This run uses the IHP SG13G2 PDK with a modified .lib file. The gates' delay, capacitance and power values were changed, so the results differ from those of the original IHP SG13G2. The other PDK files (.lef, .gds, wire RC) are unchanged.

==> src/rtl/uart_serializer_if.sv <==
// Producer-to-serializer handshake plus the serial line outputs.
// Signal suffixes are from the serializer's point of view.
interface uart_serializer_if #(
    parameter int DATA_BITS = 8
);
    logic                 tx_v_i;
    logic [DATA_BITS-1:0] tx_i;
    logic                 tx_ready_and_o;
    logic                 tx_o;
    logic                 tx_v_o;
    logic                 tx_done_o;

    modport slave (
        input  tx_v_i, tx_i,
        output tx_ready_and_o, tx_o, tx_v_o, tx_done_o
    );

    modport master (
        output tx_v_i, tx_i,
        input  tx_ready_and_o, tx_o, tx_v_o, tx_done_o
    );
endinterface

==> src/rtl/uart_serializer.sv <==
// UART transmit serializer: start bit, LSB-first data, optional parity, 1-2 stop bits.
// One word per valid/ready handshake; all line-side outputs are registered.
module uart_serializer #(
    parameter int clk_per_bit_p = 30,
    parameter int data_bits_p   = 8,
    parameter int parity_bits_p = 0,
    parameter int parity_odd_p  = 0,
    parameter int stop_bits_p   = 1
) (
    input  logic             clk_i,
    input  logic             reset_n_i,
    uart_serializer_if.slave tx_io
);

    if (data_bits_p < 5 || data_bits_p > 9) begin : g_bad_data_bits
        $fatal(1, "uart_serializer: data_bits_p must be 5..9");
    end
    if (stop_bits_p < 1 || stop_bits_p > 2) begin : g_bad_stop_bits
        $fatal(1, "uart_serializer: stop_bits_p must be 1 or 2");
    end
    if (clk_per_bit_p < 2) begin : g_bad_clk_per_bit
        $fatal(1, "uart_serializer: clk_per_bit_p must be >= 2");
    end

    localparam int CntW = $clog2(clk_per_bit_p);
    localparam int IdxW = $clog2(data_bits_p + 1);

    localparam logic [CntW-1:0] CntLast  = CntW'(clk_per_bit_p - 1);
    localparam logic [CntW-1:0] CntPen   = CntW'(clk_per_bit_p - 2);
    localparam logic [IdxW-1:0] DataLast = IdxW'(data_bits_p - 1);
    localparam logic [IdxW-1:0] StopLast = IdxW'(stop_bits_p - 1);
    localparam logic            ParOdd   = (parity_odd_p != 0);
    localparam bit              HasPar   = (parity_bits_p != 0);

    typedef enum logic [2:0] {
        S_IDLE,
        S_START,
        S_DATA,
        S_PARITY,
        S_STOP
    } state_e;

    state_e                 state_q;
    logic [CntW-1:0]        cnt_q;
    logic [IdxW-1:0]        idx_q;     // data bit index in DATA, stop bit index in STOP
    logic [data_bits_p-1:0] shift_q;
    logic                   par_q;
    logic                   tx_q;
    logic                   v_q;
    logic                   done_q;
    logic                   accept;

    assign tx_io.tx_ready_and_o = reset_n_i & (state_q == S_IDLE);
    assign accept               = tx_io.tx_v_i & tx_io.tx_ready_and_o;

    assign tx_io.tx_o      = tx_q;
    assign tx_io.tx_v_o    = v_q;
    assign tx_io.tx_done_o = done_q;

    // tx_q is loaded with the value of the bit being entered, so the line
    // changes on the same edge as the state and no output lags by a cycle.
    always_ff @(posedge clk_i or negedge reset_n_i) begin
        if (!reset_n_i) begin
            state_q <= S_IDLE;
            cnt_q   <= '0;
            idx_q   <= '0;
            shift_q <= '0;
            par_q   <= 1'b0;
            tx_q    <= 1'b1;
            v_q     <= 1'b0;
            done_q  <= 1'b0;
        end else begin
            done_q <= 1'b0;
            if (state_q == S_IDLE) begin
                if (accept) begin
                    shift_q <= tx_io.tx_i;
                    par_q   <= (^tx_io.tx_i) ^ ParOdd;
                    state_q <= S_START;
                    cnt_q   <= '0;
                    idx_q   <= '0;
                    tx_q    <= 1'b0;
                    v_q     <= 1'b1;
                end
            end else begin
                // Pulse lands in the final cycle of the last stop bit.
                if (state_q == S_STOP && idx_q == StopLast && cnt_q == CntPen)
                    done_q <= 1'b1;
                if (cnt_q != CntLast) begin
                    cnt_q <= cnt_q + 1'b1;
                end else begin
                    cnt_q <= '0;
                    case (state_q)
                        S_START: begin
                            state_q <= S_DATA;
                            idx_q   <= '0;
                            tx_q    <= shift_q[0];
                        end
                        S_DATA: begin
                            shift_q <= shift_q >> 1;
                            if (idx_q == DataLast) begin
                                idx_q <= '0;
                                if (HasPar) begin
                                    state_q <= S_PARITY;
                                    tx_q    <= par_q;
                                end else begin
                                    state_q <= S_STOP;
                                    tx_q    <= 1'b1;
                                end
                            end else begin
                                idx_q <= idx_q + 1'b1;
                                tx_q  <= shift_q[1];
                            end
                        end
                        S_PARITY: begin
                            state_q <= S_STOP;
                            idx_q   <= '0;
                            tx_q    <= 1'b1;
                        end
                        S_STOP: begin
                            if (idx_q == StopLast) begin
                                state_q <= S_IDLE;
                                idx_q   <= '0;
                                v_q     <= 1'b0;
                            end else begin
                                idx_q <= idx_q + 1'b1;
                            end
                        end
                        default: begin
                            state_q <= S_IDLE;
                            tx_q    <= 1'b1;
                            v_q     <= 1'b0;
                        end
                    endcase
                end
            end
        end
    end

endmodule

==> src/flat_wrapper.sv <==
// flat-port wrapper written by rule: the top's interface ports become plain ports
module uart_serializer_flat 
#(
    parameter int clk_per_bit_p = 30,
    parameter int data_bits_p   = 8,
    parameter int parity_bits_p = 0,
    parameter int parity_odd_p  = 0,
    parameter int stop_bits_p   = 1
)
  (clk_i, reset_n_i, tx_io_tx_v_i, tx_io_tx_i, tx_io_tx_ready_and_o, tx_io_tx_o, tx_io_tx_v_o, tx_io_tx_done_o);
  uart_serializer_if #(.DATA_BITS(8)) tx_io_i ();
  input  logic clk_i;
  input  logic reset_n_i;
  input wire logic [$bits(tx_io_i.tx_v_i)-1:0] tx_io_tx_v_i;
  input wire logic [$bits(tx_io_i.tx_i)-1:0] tx_io_tx_i;
  output wire logic [$bits(tx_io_i.tx_ready_and_o)-1:0] tx_io_tx_ready_and_o;
  output wire logic [$bits(tx_io_i.tx_o)-1:0] tx_io_tx_o;
  output wire logic [$bits(tx_io_i.tx_v_o)-1:0] tx_io_tx_v_o;
  output wire logic [$bits(tx_io_i.tx_done_o)-1:0] tx_io_tx_done_o;
  assign tx_io_i.tx_v_i = tx_io_tx_v_i;
  assign tx_io_i.tx_i = tx_io_tx_i;
  assign tx_io_tx_ready_and_o = tx_io_i.tx_ready_and_o;
  assign tx_io_tx_o = tx_io_i.tx_o;
  assign tx_io_tx_v_o = tx_io_i.tx_v_o;
  assign tx_io_tx_done_o = tx_io_i.tx_done_o;
  uart_serializer #(.clk_per_bit_p(clk_per_bit_p), .data_bits_p(data_bits_p), .parity_bits_p(parity_bits_p), .parity_odd_p(parity_odd_p), .stop_bits_p(stop_bits_p)) u_core (.clk_i(clk_i), .reset_n_i(reset_n_i), .tx_io(tx_io_i));
endmodule
==> config.mk <==
export PLATFORM = ihp-sg13g2
export DESIGN_NAME = uart_serializer_flat
export DESIGN_NICKNAME = d
export VERILOG_FILES = /design/src/rtl/uart_serializer_if.sv /design/src/rtl/uart_serializer.sv /design/src/flat_wrapper.sv
export SDC_FILE = /design/constraint.sdc
export NUM_CORES = 1
export LEC_CHECK = 0
export BUFFER_PORTS_ARGS = -buffer_cell sg13g2_buf_2
export CAP_MARGIN = 20
export CORE_MARGIN = 20
export CORE_UTILIZATION = 50
export CTS_CLUSTER_DIAMETER = 120
export DETAILED_ROUTE_END_ITERATION = 6
export LIB_FILES = /design/modified/sg13g2_stdcell_typ_1p20V_25C.lib
export PLACE_DENSITY = 0.74
export SYNTH_ARGS = -nofsm -noshare
export SYNTH_HDL_FRONTEND = slang
export SYNTH_SLANG_ARGS = --single-unit
==> constraint.sdc <==
create_clock -name clk_i -period 1.47 [get_ports clk_i]
set_input_delay 0.147 -clock clk_i [delete_from_list [all_inputs] [get_ports clk_i]]
set_output_delay 0.147 -clock clk_i [all_outputs]
set_load 0.03 [all_outputs]
==> ihp-sg13g2_excerpts/config.mk <==
# Excerpt of ihp-sg13g2/config.mk
# A value set with ?= is a default, which the design's own settings replace.
export DONT_USE_CELLS += \
sg13g2_lgcp_1 \
sg13g2_sighold \
sg13g2_slgcp_1 \
sg13g2_dfrbp_2
export MIN_ROUTING_LAYER    ?= Metal2
export MAX_ROUTING_LAYER    ?= Metal5
==> ihp-sg13g2_excerpts/tech.lef <==
# Excerpt of ihp-sg13g2/lef/sg13g2_tech.lef
LAYER Metal2
  TYPE ROUTING ;
  DIRECTION VERTICAL ;
  PITCH 0.48 ;
  WIDTH 0.20 ;
END Metal2
LAYER Metal3
  TYPE ROUTING ;
  DIRECTION HORIZONTAL ;
  PITCH 0.42 ;
  WIDTH 0.20 ;
END Metal3
LAYER Metal4
  TYPE ROUTING ;
  DIRECTION VERTICAL ;
  PITCH 0.48 ;
  WIDTH 0.20 ;
END Metal4
LAYER Metal5
  TYPE ROUTING ;
  DIRECTION HORIZONTAL ;
  PITCH 0.42 ;
  WIDTH 0.20 ;
END Metal5
# Excerpt of ihp-sg13g2/lef/sg13g2_stdcell.lef
SITE CoreSite
  CLASS CORE ;
  SIZE 0.48 BY 3.78 ;
END CoreSite
==> ihp-sg13g2_excerpts/setRC.tcl <==
# Excerpt of ihp-sg13g2/setRC.tcl
# kohm/um and pF/um, for estimates until the routed wires are extracted.
set_layer_rc -layer Metal2 -resistance 2.53519E-03 -capacitance 1.69121E-04
set_layer_rc -layer Metal3 -resistance 1.54329E-03 -capacitance 1.82832E-04
set_layer_rc -layer Metal4 -resistance 6.31424E-04 -capacitance 1.66454E-04
set_layer_rc -layer Metal5 -resistance 6.84051E-04 -capacitance 8.57431E-05
set_wire_rc -signal -resistance 2.07259E-03 -capacitance 1.73072E-04
set_wire_rc -clock -resistance 2.48603E-03 -capacitance 1.44812E-04
==> ihp-sg13g2_excerpts/modified/cells.lib <==
/* Modified .lib (not the original IHP SG13G2 values) */
/* An excerpt, not the whole library; the values are the modified ones that the flow read. Cells:
   for some kinds of gate, the type with the most total area after synthesis of the first run. It
   also covers part of the worst setup path after layout of the first run. Delay tables are given
   for some arcs of that path, cut to the rows and columns near its slews and loads. Where several
   tables fit an arc's edges, the slowest sets its delay; tables that set no delay on this path are
   left out. Further tables are examples, with their first few index points only. Everything else is
   left out. */
/* /design/modified/sg13g2_stdcell_typ_1p20V_25C.lib (modified) */
library (sg13g2_stdcell_typ_1p20V_25C) {
  delay_model : table_lookup;
  capacitive_load_unit (1,pf);
  leakage_power_unit : "1pW";
  time_unit : "1ns";
  voltage_unit : "1V";
  nom_voltage : 1.2;
  power_lut_template (POWER_7x7ds1) {
    variable_1 : input_transition_time;
    variable_2 : total_output_net_capacitance;
  }
  lu_table_template (TIMING_DELAY_7x7ds1) {
    variable_1 : input_net_transition;
    variable_2 : total_output_net_capacitance;
  }
  power_lut_template (passive_POWER_7x1ds1) {
    variable_1 : input_transition_time;
  }
  cell (sg13g2_a21oi_1) {
    area : 9.072;
    cell_leakage_power : 153.399;
    pin (Y) {
      direction : "output";
      function : "!((A1*A2)+B1)";
      timing () {
        related_pin : "A1";
        timing_sense : negative_unate;
        timing_type : combinational;
        cell_rise (TIMING_DELAY_7x7ds1) {
          index_1 ("0.0186, 0.0966");
          index_2 ("0.001, 0.0234");
          values ( \
            "0.0656743, 0.250184", \
            "0.101707, 0.295627" \
          );
        }
      }
    }
    pin (A1) {
      direction : "input";
      capacitance : 0.00379754;
    }
    pin (A2) {
      direction : "input";
      capacitance : 0.00384236;
    }
    pin (B1) {
      direction : "input";
      capacitance : 0.00362665;
    }
  }
  cell (sg13g2_and2_1) {
    area : 9.072;
    cell_leakage_power : 180.269;
    pin (X) {
      direction : "output";
      function : "(A*B)";
      timing () {
        related_pin : "A";
        timing_sense : positive_unate;
        timing_type : combinational;
        cell_rise (TIMING_DELAY_7x7ds1) {
          index_1 ("0.0186, 0.0966, 0.174");
          index_2 ("0.001, 0.0234, 0.039");
          values ( \
            "0.0735902, 0.149941, 0.198451", \
            "0.109321, 0.186752, 0.235178", \
            "0.132768, 0.211116, 0.259793" \
          );
        }
      }
    }
    pin (A) {
      direction : "input";
      capacitance : 0.00282224;
    }
    pin (B) {
      direction : "input";
      capacitance : 0.00281509;
    }
  }
  cell (sg13g2_buf_4) {
    area : 14.5152;
    cell_leakage_power : 226.027;
    pin (X) {
      direction : "output";
      function : "A";
      timing () {
        related_pin : "A";
        timing_sense : positive_unate;
        timing_type : combinational;
        cell_rise (TIMING_DELAY_7x7ds1) {
          index_1 ("0.0966, 0.174, 0.3294");
          index_2 ("0.001, 0.0936, 0.156");
          values ( \
            "0.153084, 0.257521, 0.31708", \
            "0.193214, 0.301014, 0.360343", \
            "0.252982, 0.36808, 0.425907" \
          );
        }
      }
    }
    pin (A) {
      direction : "input";
      capacitance : 0.00425747;
    }
  }
  cell (sg13g2_dfrbpq_1) {
    area : 48.9888;
    cell_leakage_power : 459.464;
    pin (Q) {
      direction : "output";
      function : "IQ";
    }
    pin (CLK) {
      direction : "input";
      capacitance : 0.00321283;
      internal_power () {
        rise_power (passive_POWER_7x1ds1) {
          index_1 ("0.0186, 0.0966, 0.174");
          values ( \
            "0.0086165, 0.00831519, 0.00833578" \
          );
        }
      }
    }
    pin (D) {
      direction : "input";
      capacitance : 0.00164676;
    }
    pin (RESET_B) {
      direction : "input";
      capacitance : 0.00590053;
    }
    ff (IQ,IQN) {
      clear : "RESET_B'";
      clocked_on : "CLK";
      next_state : "D";
    }
  }
  cell (sg13g2_dfrbpq_2) {
    area : 50.8032;
    pin (Q) {
      direction : "output";
      function : "IQ";
      timing () {
        related_pin : "CLK";
        timing_sense : non_unate;
        timing_type : rising_edge;
        cell_fall (TIMING_DELAY_7x7ds1) {
          index_1 ("0.0186, 0.0966");
          index_2 ("0.001, 0.0468, 0.078");
          values ( \
            "0.255198, 0.350629, 0.404269", \
            "0.312691, 0.408011, 0.46171" \
          );
        }
      }
    }
    pin (CLK) {
      direction : "input";
      capacitance : 0.00322371;
    }
    pin (D) {
      direction : "input";
      capacitance : 0.001651;
    }
    pin (RESET_B) {
      direction : "input";
      capacitance : 0.00595164;
    }
    ff (IQ,IQN) {
      clear : "RESET_B'";
      clocked_on : "CLK";
      next_state : "D";
    }
  }
  cell (sg13g2_inv_1) {
    area : 5.4432;
    cell_leakage_power : 64.2633;
    pin (Y) {
      direction : "output";
      function : "!(A)";
      timing () {
        related_pin : "A";
        timing_sense : negative_unate;
        timing_type : combinational;
        cell_rise (TIMING_DELAY_7x7ds1) {
          index_1 ("0.0186, 0.0966, 0.174");
          index_2 ("0.001, 0.0234, 0.039");
          values ( \
            "0.0363995, 0.150268, 0.226802", \
            "0.0705051, 0.225461, 0.305045", \
            "0.087543, 0.285023, 0.373889" \
          );
        }
      }
    }
    pin (A) {
      direction : "input";
      capacitance : 0.00263805;
    }
  }
  cell (sg13g2_mux2_1) {
    area : 18.144;
    cell_leakage_power : 219.242;
    pin (X) {
      direction : "output";
      function : "(!S*A0)+(S*A1)";
      timing () {
        related_pin : "S";
        timing_sense : negative_unate;
        timing_type : combinational;
        when : "(A0 * !A1)";
        cell_fall (TIMING_DELAY_7x7ds1) {
          index_1 ("0.0966, 0.174, 0.3294");
          index_2 ("0.001, 0.0234, 0.039");
          values ( \
            "0.247668, 0.342716, 0.394914", \
            "0.278303, 0.37318, 0.425593", \
            "0.322246, 0.417259, 0.469528" \
          );
        }
      }
      internal_power () {
        related_pin : "S";
        rise_power (POWER_7x7ds1) {
          index_1 ("0.0186, 0.0966");
          index_2 ("0.001, 0.0234");
          values ( \
            "0.00916754, 0.00955194", \
            "0.00907528, 0.0094402" \
          );
        }
      }
    }
    pin (A0) {
      direction : "input";
      capacitance : 0.00350349;
    }
    pin (A1) {
      direction : "input";
      capacitance : 0.00363461;
    }
    pin (S) {
      direction : "input";
      capacitance : 0.00636339;
    }
  }
  cell (sg13g2_nand2_1) {
    area : 7.2576;
    cell_leakage_power : 91.8075;
    pin (Y) {
      direction : "output";
      function : "!(A*B)";
      timing () {
        related_pin : "B";
        timing_sense : negative_unate;
        timing_type : combinational;
        cell_fall (TIMING_DELAY_7x7ds1) {
          index_1 ("0.0186, 0.0966, 0.174");
          index_2 ("0.001, 0.0234");
          values ( \
            "0.0361127, 0.13202", \
            "0.0614852, 0.170012", \
            "0.0761903, 0.20225" \
          );
        }
      }
    }
    pin (A) {
      direction : "input";
      capacitance : 0.00259734;
    }
    pin (B) {
      direction : "input";
      capacitance : 0.00268031;
    }
  }
  cell (sg13g2_nor2_1) {
    area : 7.2576;
    cell_leakage_power : 64.6803;
    pin (Y) {
      direction : "output";
      function : "!(A+B)";
      timing () {
        related_pin : "A";
        timing_sense : negative_unate;
        timing_type : combinational;
        cell_rise (TIMING_DELAY_7x7ds1) {
          index_1 ("0.0186, 0.0966, 0.174");
          index_2 ("0.001, 0.0234");
          values ( \
            "0.0574686, 0.236896", \
            "0.0898865, 0.279535", \
            "0.107501, 0.316739" \
          );
        }
      }
    }
    pin (A) {
      direction : "input";
      capacitance : 0.0026758;
    }
    pin (B) {
      direction : "input";
      capacitance : 0.00256877;
    }
  }
  cell (sg13g2_o21ai_1) {
    area : 9.072;
    cell_leakage_power : 108.91;
    pin (Y) {
      direction : "output";
      function : "!((A1+A2)*B1)";
      timing () {
        related_pin : "A1";
        timing_sense : negative_unate;
        timing_type : combinational;
        cell_rise (TIMING_DELAY_7x7ds1) {
          index_1 ("0.0186, 0.0966");
          index_2 ("0.001, 0.0234");
          values ( \
            "0.117641, 0.393584", \
            "0.167813, 0.450616" \
          );
        }
      }
      internal_power () {
        related_pin : "B1";
        rise_power (POWER_7x7ds1) {
          index_1 ("0.0186, 0.0966");
          index_2 ("0.001, 0.0234");
          values ( \
            "0.000966638, 0.00125977", \
            "0.000879099, 0.00112505" \
          );
        }
      }
    }
    pin (A1) {
      direction : "input";
      capacitance : 0.0034727;
    }
    pin (A2) {
      direction : "input";
      capacitance : 0.00344082;
    }
    pin (B1) {
      direction : "input";
      capacitance : 0.00330592;
    }
  }
  cell (sg13g2_or4_1) {
    area : 14.5152;
    cell_leakage_power : 79.4298;
    pin (X) {
      direction : "output";
      function : "(A+B+C+D)";
      timing () {
        related_pin : "A";
        timing_sense : positive_unate;
        timing_type : combinational;
        cell_rise (TIMING_DELAY_7x7ds1) {
          index_1 ("0.0186, 0.0966, 0.174");
          index_2 ("0.001, 0.0234, 0.039");
          values ( \
            "0.071603, 0.145422, 0.192259", \
            "0.117268, 0.190925, 0.237777", \
            "0.148823, 0.223789, 0.270471" \
          );
        }
      }
    }
    pin (A) {
      direction : "input";
      capacitance : 0.00305366;
    }
    pin (B) {
      direction : "input";
      capacitance : 0.00294664;
    }
    pin (C) {
      direction : "input";
      capacitance : 0.00290798;
    }
    pin (D) {
      direction : "input";
      capacitance : 0.0028111;
    }
  }
}
Results with the modified .lib:
## The excerpt's cells in the synthesized netlist of the first run

Instances and area:

| library cell | count | area (µm²) |
|---|---|---|
| dfrbpq_1 | 23 | 1,126.7 |
| mux2_1 | 14 | 254.0 |
| o21ai_1 | 17 | 154.2 |
| nor2_1 | 12 | 87.1 |
| nand2_1 | 11 | 79.8 |
| a21oi_1 | 8 | 72.6 |
| and2_1 | 5 | 45.4 |
| inv_1 | 7 | 38.1 |
| buf_4 | 2 | 29.0 |
| or4_1 | 2 | 29.0 |
| types not in the excerpt (18) | 45 | 484.3 |
| all cells | 146 | 2,400.3 |

## Worst setup path after layout of the first run, arc by arc

Extracted parasitics: loads include the wires, and delays are computed at the effective capacitance, not at the whole load.

- Kind: flip-flop to flip-flop
- Clock arrival at the launching flip-flop: 0.2893 ns

Arcs:

| library cell | pins | transitions | input wire delay (ns) | input slew (ns) | fanout | load capacitance (pF) | cell delay (ns) |
|---|---|---|---|---|---|---|---|
| dfrbpq_2 | CLK->Q | rise->fall | 0.0000 | 0.0930 | 6 | 0.0294 | 0.3688 |
| nor2_1 | A->Y | fall->rise | 0.0006 | 0.0880 | 2 | 0.0119 | 0.1779 |
| nand2_1 | B->Y | rise->fall | 0.0002 | 0.1622 | 1 | 0.0066 | 0.1049 |
| o21ai_1 | A1->Y | fall->rise | 0.0001 | 0.0654 | 1 | 0.0052 | 0.2009 |
| buf_4 | A->X | rise->rise | 0.0000 | 0.1678 | 7 | 0.0589 | 0.2565 |
| mux2_1 | S->X | rise->fall | 0.0013 | 0.1047 | 1 | 0.0078 | 0.2795 |

- Arrival time: 1.6801 ns
- Data required time: 1.5885 ns
- Path slack: -0.0916 ns

Results with the modified .lib:
==> run summary, run 1 <==
• standby leakage power: 104.9 nW
• highest ir drop seen on vdd: 3760 uV
• Yosys top cell by area: sg13g2_dfrbpq_1
• clock tree from TritonCTS: built
• setup clock skew after layout: 0.01433 ns
• RSZ-0062 raised after global routing: true
• FF-to-FF path depth: 5
• clock slew at reported path FFs: 0.10 ns
• global-route wire length before repair: 7171 um
• final cell count without fillers: 203
• Syn Area/Cell: 16.44 um^2
• number of nets with antenna violations after routing: 0
• first-pass iteration count of the detailed router: 4
• gr usage total: 5.277%
• endpoint of the most critical register-to-register path: u_core.shift_q[4]
• worst-path maximum fanout: 7
• hold violation total from the final report: 0
• # nets final: 213
• Data arrival, critical path: 1.68 ns
• number of standard cells after synthesis: 146
• detailed-route vias per instance: 6.118
• Period Utilization, post-route: 106.2%
• HP Start: tx_io_tx_i[7]
• Worst R2R Start: u_core.state_q[2]
• most common cell in the netlist: sg13g2_dfrbpq_1
• I/O pin total: 15
• number of max-fanout violations in the final report: 0
• maximum count of clock buffers along a single path: 2
• Main synth FF type: sg13g2_dfrbpq_1
• Sinks on Clock Net: 23
• CTS HTree Levels: 2
• CP Launch Point: u_core.state_q[2]
• WL final: 4546 um
• gr ovfl total: 0
• largest net degree at the start of global routing: 9
• cell total after placement: 184
• post-synthesis net count: 157
• FP Rows: 17
• number of synthesized register bits: 23
• cts-stage hold buffer count: 0
• Cell Chain, Critical Path: nor2_1 > nand2_1 > o21ai_1 > buf_4 > mux2_1
• Antenna diodes: 0
• antenna violations before repair: 0
• Critical path destination: u_core.shift_q[4]
• crit-path max cell delay: 0.37 ns
• crit path capture type: flip-flop
• DP Wirelength: 3386 um
• total power density per cell area: 307.6 mW/mm^2
• worst-path cell with the longest stage delay: sg13g2_dfrbpq_2
• multi-input combinational cell area: 0.001179 mm^2
• number of endpoints failing setup at the final stage: 14
• crit path launch type: flip-flop
• DRC violation total after the first TritonRoute iteration: 108
• core box area: 0.004442 mm^2
• register area: 0.001141 mm^2
• die area: 0.01194 mm^2
• start-to-end type of the worst setup path: reg2reg
• Total Power Consumption: 0.0008936 W
• relative max-transition margin: 87.32%
• Chip Width: 109.3 um
• pre-CTS setup slack: -0.1160 ns
• minimum clock period after layout: 1.562 ns
• result of the run: finished, violations left
• clock root buffer: sg13g2_buf_2
• number of filler cells placed in the layout: 228
• required time reported for the critical path endpoint: 1.59 ns
• top cells by instance count after synthesis: sg13g2_dfrbpq_1, sg13g2_o21ai_1, sg13g2_mux2_1
• register area share after synthesis: 46.94%
• highest attainable clock frequency: 0.6404 GHz
• slew at the pin with the worst max-slew slack: 0.3180 ns
• number of buffer cells added on primary ports: 14
• count of vias placed by the detailed router: 1242
• TAP cells: 0
• path type of the worst min-delay path: in2reg
• Final Max Slew Viols: 0
• initial cell density of the core: 54.04%
• post-synthesis instance area: 0.002400 mm^2
• final worst-path setup slack: -0.09163 ns
• total non-filler cell area in the finished layout: 0.002905 mm^2
• slack of the worst reg-to-reg path: -0.09 ns
• Die Span Y: 109.3 um
• number of global-route vias before repair: 1213
• RePlAce Congestion: 0.4615
• core utilization of the finished layout: 65.40%
• TritonCTS buffer count: 5
• wire length per cell: 22.39 um
• Area Overhead vs Synth: 21.01%
• number of warnings issued by yosys: 1
• violations in the final reports: setup timing
• Skew-Pair Late Insertion Delay: 0.30 ns
• number of distinct standard cells referenced by the synthesized netlist: 28
• Post-Place Cell Area: 0.002682 mm^2
• fraction of final layout cells sized beyond drive strength 1: 26.60%
• fraction of synthesized cell area taken by the top area cell type: 46.94%
• post-detailed-route DRC marker count: 0
• number of maximum-capacitance violations: 0
• top cells by area in the synthesized netlist: sg13g2_dfrbpq_1, sg13g2_mux2_1, sg13g2_o21ai_1
stage by stage:
stage | setup TNS [ns] | hold WS, ns
2_1_floorplan | -0.004777 | 0.2954
3_3_place_gp | -0.3039 | 0.4652
3_5_place_dp | -0.9235 | 0.4892
4_1_cts | -0.4246 | 0.2319
5_1_grt | -2.025 | 0.2428
6_report | -0.6405 | 0.2403
state kept, by name, summed over array words and instances (netlist names):
register and cells:
u_core.tx_io.tx_done_o 1, u_core.cnt_q 5, u_core.state_q 3, u_core.idx_q 4
u_core.tx_io.tx_o 1, u_core.shift_q 8, u_core.tx_io.tx_v_o 1
critical path, delay by kind of cell (launching register included):
family,cells,cell delay [ns]
multiplexers,1,0.28
AO/OA/AOI/OAI,1,0.20
buffers and inverters,1,0.26
AND/OR/NAND/NOR,2,0.28
flip-flops,1,0.37
logic make-up after synthesis:
kind of cell,synth area share (%)
buffers and inverters,5.443
flip-flops,46.94
AND/OR/NAND/NOR,23.58
multiplexers,10.58
AO/OA/AOI/OAI,13.45
layout by cell type (no fill, tap or decap), types with 5 or more instances in the layout:
cell type and instances:
sg13g2_a21oi_1 5, sg13g2_buf_1 32, sg13g2_buf_2 28, sg13g2_dfrbpq_1 15, sg13g2_dfrbpq_2 8, sg13g2_inv_1 7, sg13g2_mux2_1 14, sg13g2_nand2_1 11
sg13g2_nand2b_1 5, sg13g2_nand3_1 8, sg13g2_nor2_1 9, sg13g2_o21ai_1 17
worst min-delay path by stage:
stage | end | slack (ns) | depth (start not counted)
after floorplan | u_core.cnt_q[0] | 0.30 | 0
after global placement | u_core.tx_io.tx_v_o | 0.47 | 2
after detailed placement | u_core.tx_io.tx_v_o | 0.49 | 2
after CTS | u_core.shift_q[7] | 0.23 | 3
after global routing | u_core.shift_q[7] | 0.24 | 3
final | u_core.shift_q[7] | 0.24 | 3
power by group:
group / switching [W] / internal, W / total (W)
Combinational: 0.0000209 / 0.0000161 / 0.0000370
Clock: 0.000138 / 0.0000744 / 0.000213
Sequential: 0.00000421 / 0.000640 / 0.000644
Total: 0.000163 / 0.000730 / 0.000894
cell type report:
class,instances,share of cell area [%]
multi-input combinational,108,40.60
sequential,23,39.29
timing repair buffer,54,15.68
clock buffer,8,2.374
inverter,10,2.061
metal layers:
metal	GRT usage, %	share of wire (%)	up-vias	routed length [um]
Metal5	0	0	-	0
Metal4	0	4.1	0	187
Metal3	7.535	38	42	1738
Metal2	14.50	58	556	2620
Metal1	-	-	644	-
what timing repair did:
action                                 in CTS  in global routing
setup buffers                               9                  4
pin swaps                                   7                 19
endpoints found under the hold margin       0                  0
cloned                                      0                  0
resized for setup                          11                 11
setup endpoints to repair                  21                 21
Power figures use the tool's default switching activity.
==> run 2: changes to the inputs <==
Settings changed: CORE_UTILIZATION 50 to 30, PLACE_DENSITY 0.74 to not set, RECOVER_POWER set to 100.
Results with the modified .lib:
==> run 2 against run 1 <==
The run still ends with setup timing unresolved. Sequential share of layout area shrank 0.96 points. First-iteration DRC count decreased by 43%. Largest cell class unchanged. Largest power group unchanged. Non-clock buffer count grew 8. Sequential cell count unchanged. Clock power up 27%. Utilization shrank 25 points.
==> run summary, run 2 (same netlist as run 1, synthesis figures left out) <==
• result of the run: finished, violations left
• violations in the final reports: setup timing
• cts-stage hold buffer count: 0
• RSZ-0062 raised after global routing: true
• WL final: 4508 um
• clock slew at reported path FFs: 0.07 ns
• largest net degree at the start of global routing: 9
• Die Span Y: 129.5 um
• Data arrival, critical path: 1.63 ns
• number of maximum-capacitance violations: 0
• detailed-route vias per instance: 5.820
• total power density per cell area: 320.4 mW/mm^2
• DP Wirelength: 3268 um
• setup clock skew after layout: 0.01189 ns
• Final Max Slew Viols: 0
• cell total after placement: 193
• highest ir drop seen on vdd: 2714 uV
• worst-path maximum fanout: 5
• CP Launch Point: u_core.cnt_q[1]
• minimum clock period after layout: 1.532 ns
• Metal3 layer wire length in the routed design: 1944 um
• die area: 0.01676 mm^2
• max reg flops: 8
• DRC violation total after the first TritonRoute iteration: 62
• Hold Worst Slack: 0.2336 ns
• Period Utilization, post-route: 104.2%
• crit-path max cell delay: 0.32 ns
• Sinks on Clock Net: 23
• post-detailed-route DRC marker count: 0
• clock root buffer: sg13g2_buf_4
• clock tree from TritonCTS: built
• start-to-end type of the worst setup path: reg2reg
• highest attainable clock frequency: 0.6527 GHz
• antenna violations before repair: 0
• final worst-path setup slack: -0.06212 ns
• hold violation total from the final report: 0
• largest registers: u_core.shift_q: 8 flops, u_core.cnt_q: 5 flops, u_core.idx_q: 4 flops
• maximum count of clock buffers along a single path: 2
• Routed Metal4 length: 163 um
• HP Start: tx_io_tx_i[7]
• most frequent standard cell in the layout excluding fill and tap cells: sg13g2_buf_1
• core box area: 0.007425 mm^2
• crit path capture type: flip-flop
• crit path launch type: flip-flop
• global-route wire length before repair: 7135 um
• Skew-Pair Late Insertion Delay: 0.28 ns
• number of max-fanout violations in the final report: 0
• number of nets with antenna violations after routing: 0
• gr ovfl total: 0
• slew at the pin with the worst max-slew slack: 0.3279 ns
• number of endpoints failing setup at the final stage: 10
• # nets final: 221
• Cell Chain, Critical Path: inv_2 > nand3_1 > o21ai_1 > buf_2 > mux2_1
• TritonCTS buffer count: 5
• RePlAce Congestion: 0.4703
• first-pass iteration count of the detailed router: 4
• Chip Width: 129.5 um
• Most flops, register: u_core.shift_q
• standby leakage power: 272.0 nW
• number of buffer cells added on primary ports: 14
• Area Overhead vs Synth: 24.04%
• Routed Metal2 length: 2400 um
• gr usage total: 3.835%
• Worst R2R Start: u_core.cnt_q[1]
• fraction of final layout cells sized beyond drive strength 1: 20.85%
• final cell count without fillers: 211
• most frequent cells in the layout: sg13g2_buf_1, sg13g2_o21ai_1, sg13g2_buf_2, sg13g2_dfrbpq_1, sg13g2_mux2_1
• count of vias placed by the detailed router: 1228
• I/O pin total: 15
• final setup TNS: -0.3620 ns
• wire length per cell: 21.36 um
• buffering stage count on the worst path with inverters included: 2
• path type of the worst min-delay path: in2reg
• FP Rows: 22
• relative max-transition margin: 86.92%
• number of filler cells placed in the layout: 481
• initial cell density of the core: 32.33%
• Antenna diodes: 0
• number of global-route vias before repair: 1187
• critical path's top delay family: buffers and inverters
• CTS HTree Levels: 2
• TAP cells: 0
• required time reported for the critical path endpoint: 1.57 ns
• worst-path cell with the longest stage delay: sg13g2_dfrbpq_2
run 2: final timing paths:
check / to / slack [ns] / depth (start not counted)
min in group asynchronous: u_core.cnt_q[2] / 0.53 / 2
worst min register to register: u_core.shift_q[3] / 0.51 / 1
worst min-delay path: u_core.shift_q[7] / 0.23 / 3
worst max register to register: u_core.shift_q[0] / -0.06 / 5
worst max-delay path: u_core.shift_q[0] / -0.06 / 5
max in group asynchronous: u_core.shift_q[4] / 0.39 / 3
run 2: power breakdown:
group / internal, W / switching, W
combinational: 0.0000157 / 0.0000200
clock: 0.000119 / 0.000150
sequential: 0.000645 / 0.00000398
total: 0.000780 / 0.000174
run 2: through the flow:
| stage | total power (W) | instance area, um^2 | util [%] | setup slack (ns) |
|---|---|---|---|---|
| 2_1_floorplan | 0.0006716 | 2404 | - | -0.004777 |
| 3_3_place_gp | 0.0006939 | 2743 | 36.95 | -0.09226 |
| 3_5_place_dp | 0.0006941 | 2743 | 36.95 | -0.09162 |
| 4_1_cts | 0.0009672 | 2919 | 39.32 | -0.02732 |
| 5_1_grt | 0.0009866 | 2977 | 40.10 | -0.1564 |
| 6_report | 0.0009541 | 2977 | 40.10 | -0.06212 |
run 2: final cells by class:
type	count	area, um^2	share of cell area, %
multi-input combinational	108	1174	39.43
sequential	23	1141	38.33
clock buffer	8	96.16	3.230
inverter	10	59.88	2.011
timing repair buffer	62	506.2	17.00
run 2: what timing repair did:
item	CTS	global route
resized for setup	9	12
setup buffers	8	2
pin swaps	7	12
endpoints found under the setup margin	18	18
gates cloned	0	0
run 2: tightest hold or removal path, cell delays in order:
cell and delay (ns):
sg13g2_buf_2 0.08, sg13g2_a22oi_1 0.09, sg13g2_o21ai_1 0.13
run 2: per-layer routing:
metal | vias up | GRT usage [%] | share of wire, %
Metal1 | 661 | - | -
Metal5 | - | 0 | 0
Metal4 | 0 | 0.08648 | 3.6
Metal3 | 33 | 6.001 | 43
Metal2 | 534 | 9.715 | 53
==> run 3: changes to the inputs <==
Settings changed: CELL_PAD_IN_SITES_DETAIL_PLACEMENT set to 1, CELL_PAD_IN_SITES_GLOBAL_PLACEMENT set to 1, PLACE_DENSITY_LB_ADDON set to 0.1.
Results with the modified .lib:
==> run 3 against run 2 <==
Setup slack got worse by 0.014 ns. Utilization shrank 0.20 points. Sequential power about the same. Register-to-register slack is essentially flat. Cell area decreased by 0.49%. Cell count fell by 1.9%. Clock-buffer cell count stayed put. Maximum frequency fell by 0.90%. Highest routed layer unchanged. Largest cell class unchanged. Hold slack worse by 0.0034 ns. Sequential share of layout area increased by 0.19 points. The flow still finishes with violations (setup timing). Die area unchanged. Largest power group unchanged.
==> run summary, run 3 (same netlist as run 1, synthesis figures left out) <==
• Cell Chain, Critical Path: nand3_1 > buf_1 > or4_1 > a22oi_1 > a21o_1 > o21ai_1
• crit path capture type: flip-flop
• CTS HTree Levels: 2
• fraction of final layout cells sized beyond drive strength 1: 22.22%
• Final Max Slew Viols: 0
• final worst-path setup slack: -0.07602 ns
• antenna violations before repair: 0
• minimum clock period after layout: 1.546 ns
• I/O pin total: 15
• maximum count of clock buffers along a single path: 2
• Data arrival, critical path: 1.65 ns
• # nets final: 217
• clock tree from TritonCTS: built
• highest attainable clock frequency: 0.6468 GHz
• largest net degree at the start of global routing: 9
• crit path launch type: flip-flop
• largest registers: u_core.shift_q: 8 flops, u_core.cnt_q: 5 flops, u_core.idx_q: 4 flops
• wire length per cell: 24.79 um
• Most flops, register: u_core.shift_q
• gr ovfl total: 0
• Skew-Pair Late Insertion Delay: 0.28 ns
• number of nets with antenna violations after routing: 0
• TAP cells: 0
• WL final: 5132 um
• cts-stage hold buffer count: 0
• RePlAce Congestion: 0.4636
• number of global-route vias before repair: 1347
• cell total after placement: 192
• Sinks on Clock Net: 23
• Total Power Consumption: 0.0009661 W
• clock root buffer: sg13g2_buf_4
• clock slew at reported path FFs: 0.07 ns
• total non-filler cell area in the finished layout: 0.002963 mm^2
• FP Rows: 22
• number of endpoints failing setup at the final stage: 11
• slew at the pin with the worst max-slew slack: 0.3533 ns
• Chip Width: 129.5 um
• most frequent standard cell in the layout excluding fill and tap cells: sg13g2_buf_1
• post-detailed-route DRC marker count: 0
• crit-path max cell delay: 0.32 ns
• setup clock skew after layout: 0.007524 ns
• gr usage total: 4.485%
• number of maximum-capacitance violations: 0
• core box area: 0.007425 mm^2
• critical path's top delay family: compound AO/OA/AOI/OAI gates
• hold violation total from the final report: 0
• result of the run: finished, violations left
• Period Utilization, post-route: 105.2%
• path type of the worst min-delay path: in2reg
• first-pass iteration count of the detailed router: 4
• RSZ-0062 raised after global routing: true
• number of buffer cells added on primary ports: 14
• die area: 0.01676 mm^2
• TritonCTS buffer count: 5
• core utilization of the finished layout: 39.91%
• max reg flops: 8
• most frequent cells in the layout: sg13g2_buf_1, sg13g2_o21ai_1, sg13g2_buf_2, sg13g2_dfrbpq_1, sg13g2_mux2_1
• number of filler cells placed in the layout: 542
• start-to-end type of the worst setup path: reg2reg
• total power density per cell area: 326.0 mW/mm^2
• Post-Place Cell Area: 0.002743 mm^2
• final cell count without fillers: 207
• DP Wirelength: 3959 um
• violations in the final reports: setup timing
• highest ir drop seen on vdd: 2429 uV
• Antenna diodes: 0
• relative max-transition margin: 85.91%
• buffering stage count on the worst path with inverters included: 1
• count of vias placed by the detailed router: 1238
• number of max-fanout violations in the final report: 0
• Area Overhead vs Synth: 23.43%
• worst-path cell with the longest stage delay: sg13g2_dfrbpq_2
• Die Span Y: 129.5 um
• global-route wire length before repair: 8366 um
• initial cell density of the core: 32.33%
• worst-path maximum fanout: 5
• DRC violation total after the first TritonRoute iteration: 50
• detailed-route vias per instance: 5.981
• required time reported for the critical path endpoint: 1.57 ns
• standby leakage power: 257.4 nW
==> run 3: repair_timing <==
item                       CTS  global route
setup buffers                5             3
setup endpoints to repair   16            21
cloned                       0             0
pin swaps                    8             8
gates resized for setup      8            10
==> run 3: power by group <==
| group | switching [W] | total [W] | internal, W |
|---|---|---|---|
| Sequential | 0.00000392 | 0.000648 | 0.000644 |
| Combinational | 0.0000199 | 0.0000356 | 0.0000157 |
| Clock | 0.000163 | 0.000283 | 0.000120 |
==> run 3: cell type report <==
| class | count | area, um^2 | share of cell area (%) |
|---|---|---|---|
| flip-flops and latches | 23 | 1141 | 38.52 |
| repair buffers | 58 | 493.5 | 16.66 |
| multi-input cells | 108 | 1172 | 39.56 |
| inverters | 10 | 59.88 | 2.021 |
| clock buffers | 8 | 96.16 | 3.246 |
==> run 3: worst register-to-register path, delay by kind of cell, from the launching register on <==
family                 cells  stage delay (ns)
and+or+nand+nor            2             0.32
DFF                        1             0.32
AOI/OAI and AO/OA          3             0.58
buffers and inverters      1             0.14
==> run 3: path summary, 6_finish.rpt <==
path / from / slack, ns / depth (start not counted) / to
setup / recovery: u_core.cnt_q[4] / -0.08 / 6 / u_core.idx_q[1]
hold / removal: tx_io_tx_i[7] / 0.23 / 3 / u_core.shift_q[7]
setup reg to reg: u_core.cnt_q[4] / -0.08 / 6 / u_core.idx_q[1]
hold reg to reg: u_core.tx_io.tx_o / 0.51 / 2 / u_core.tx_io.tx_o
max in group asynchronous: reset_n_i / 0.54 / 3 / u_core.state_q[1]
min in group asynchronous: reset_n_i / 0.45 / 2 / u_core.idx_q[1]
==> run 3: through the flow <==
step / hold slack [ns] / setup slack [ns] / setup TNS [ns]
after floorplan: 0.2954 / -0.004777 / -0.004777
after global placement: 0.4694 / -0.07215 / -0.6442
after detailed placement: 0.4817 / -0.1002 / -0.8429
after CTS: 0.2200 / -0.05382 / -0.4456
after global routing: 0.2786 / -0.1892 / -2.334
final: 0.2303 / -0.07602 / -0.3731
==> run 3: per-layer routing <==
layer   wire (um)  track usage, %
Metal2       2870           10.98
Metal3       2232           7.381
Metal4         29               0
Metal5          0               0
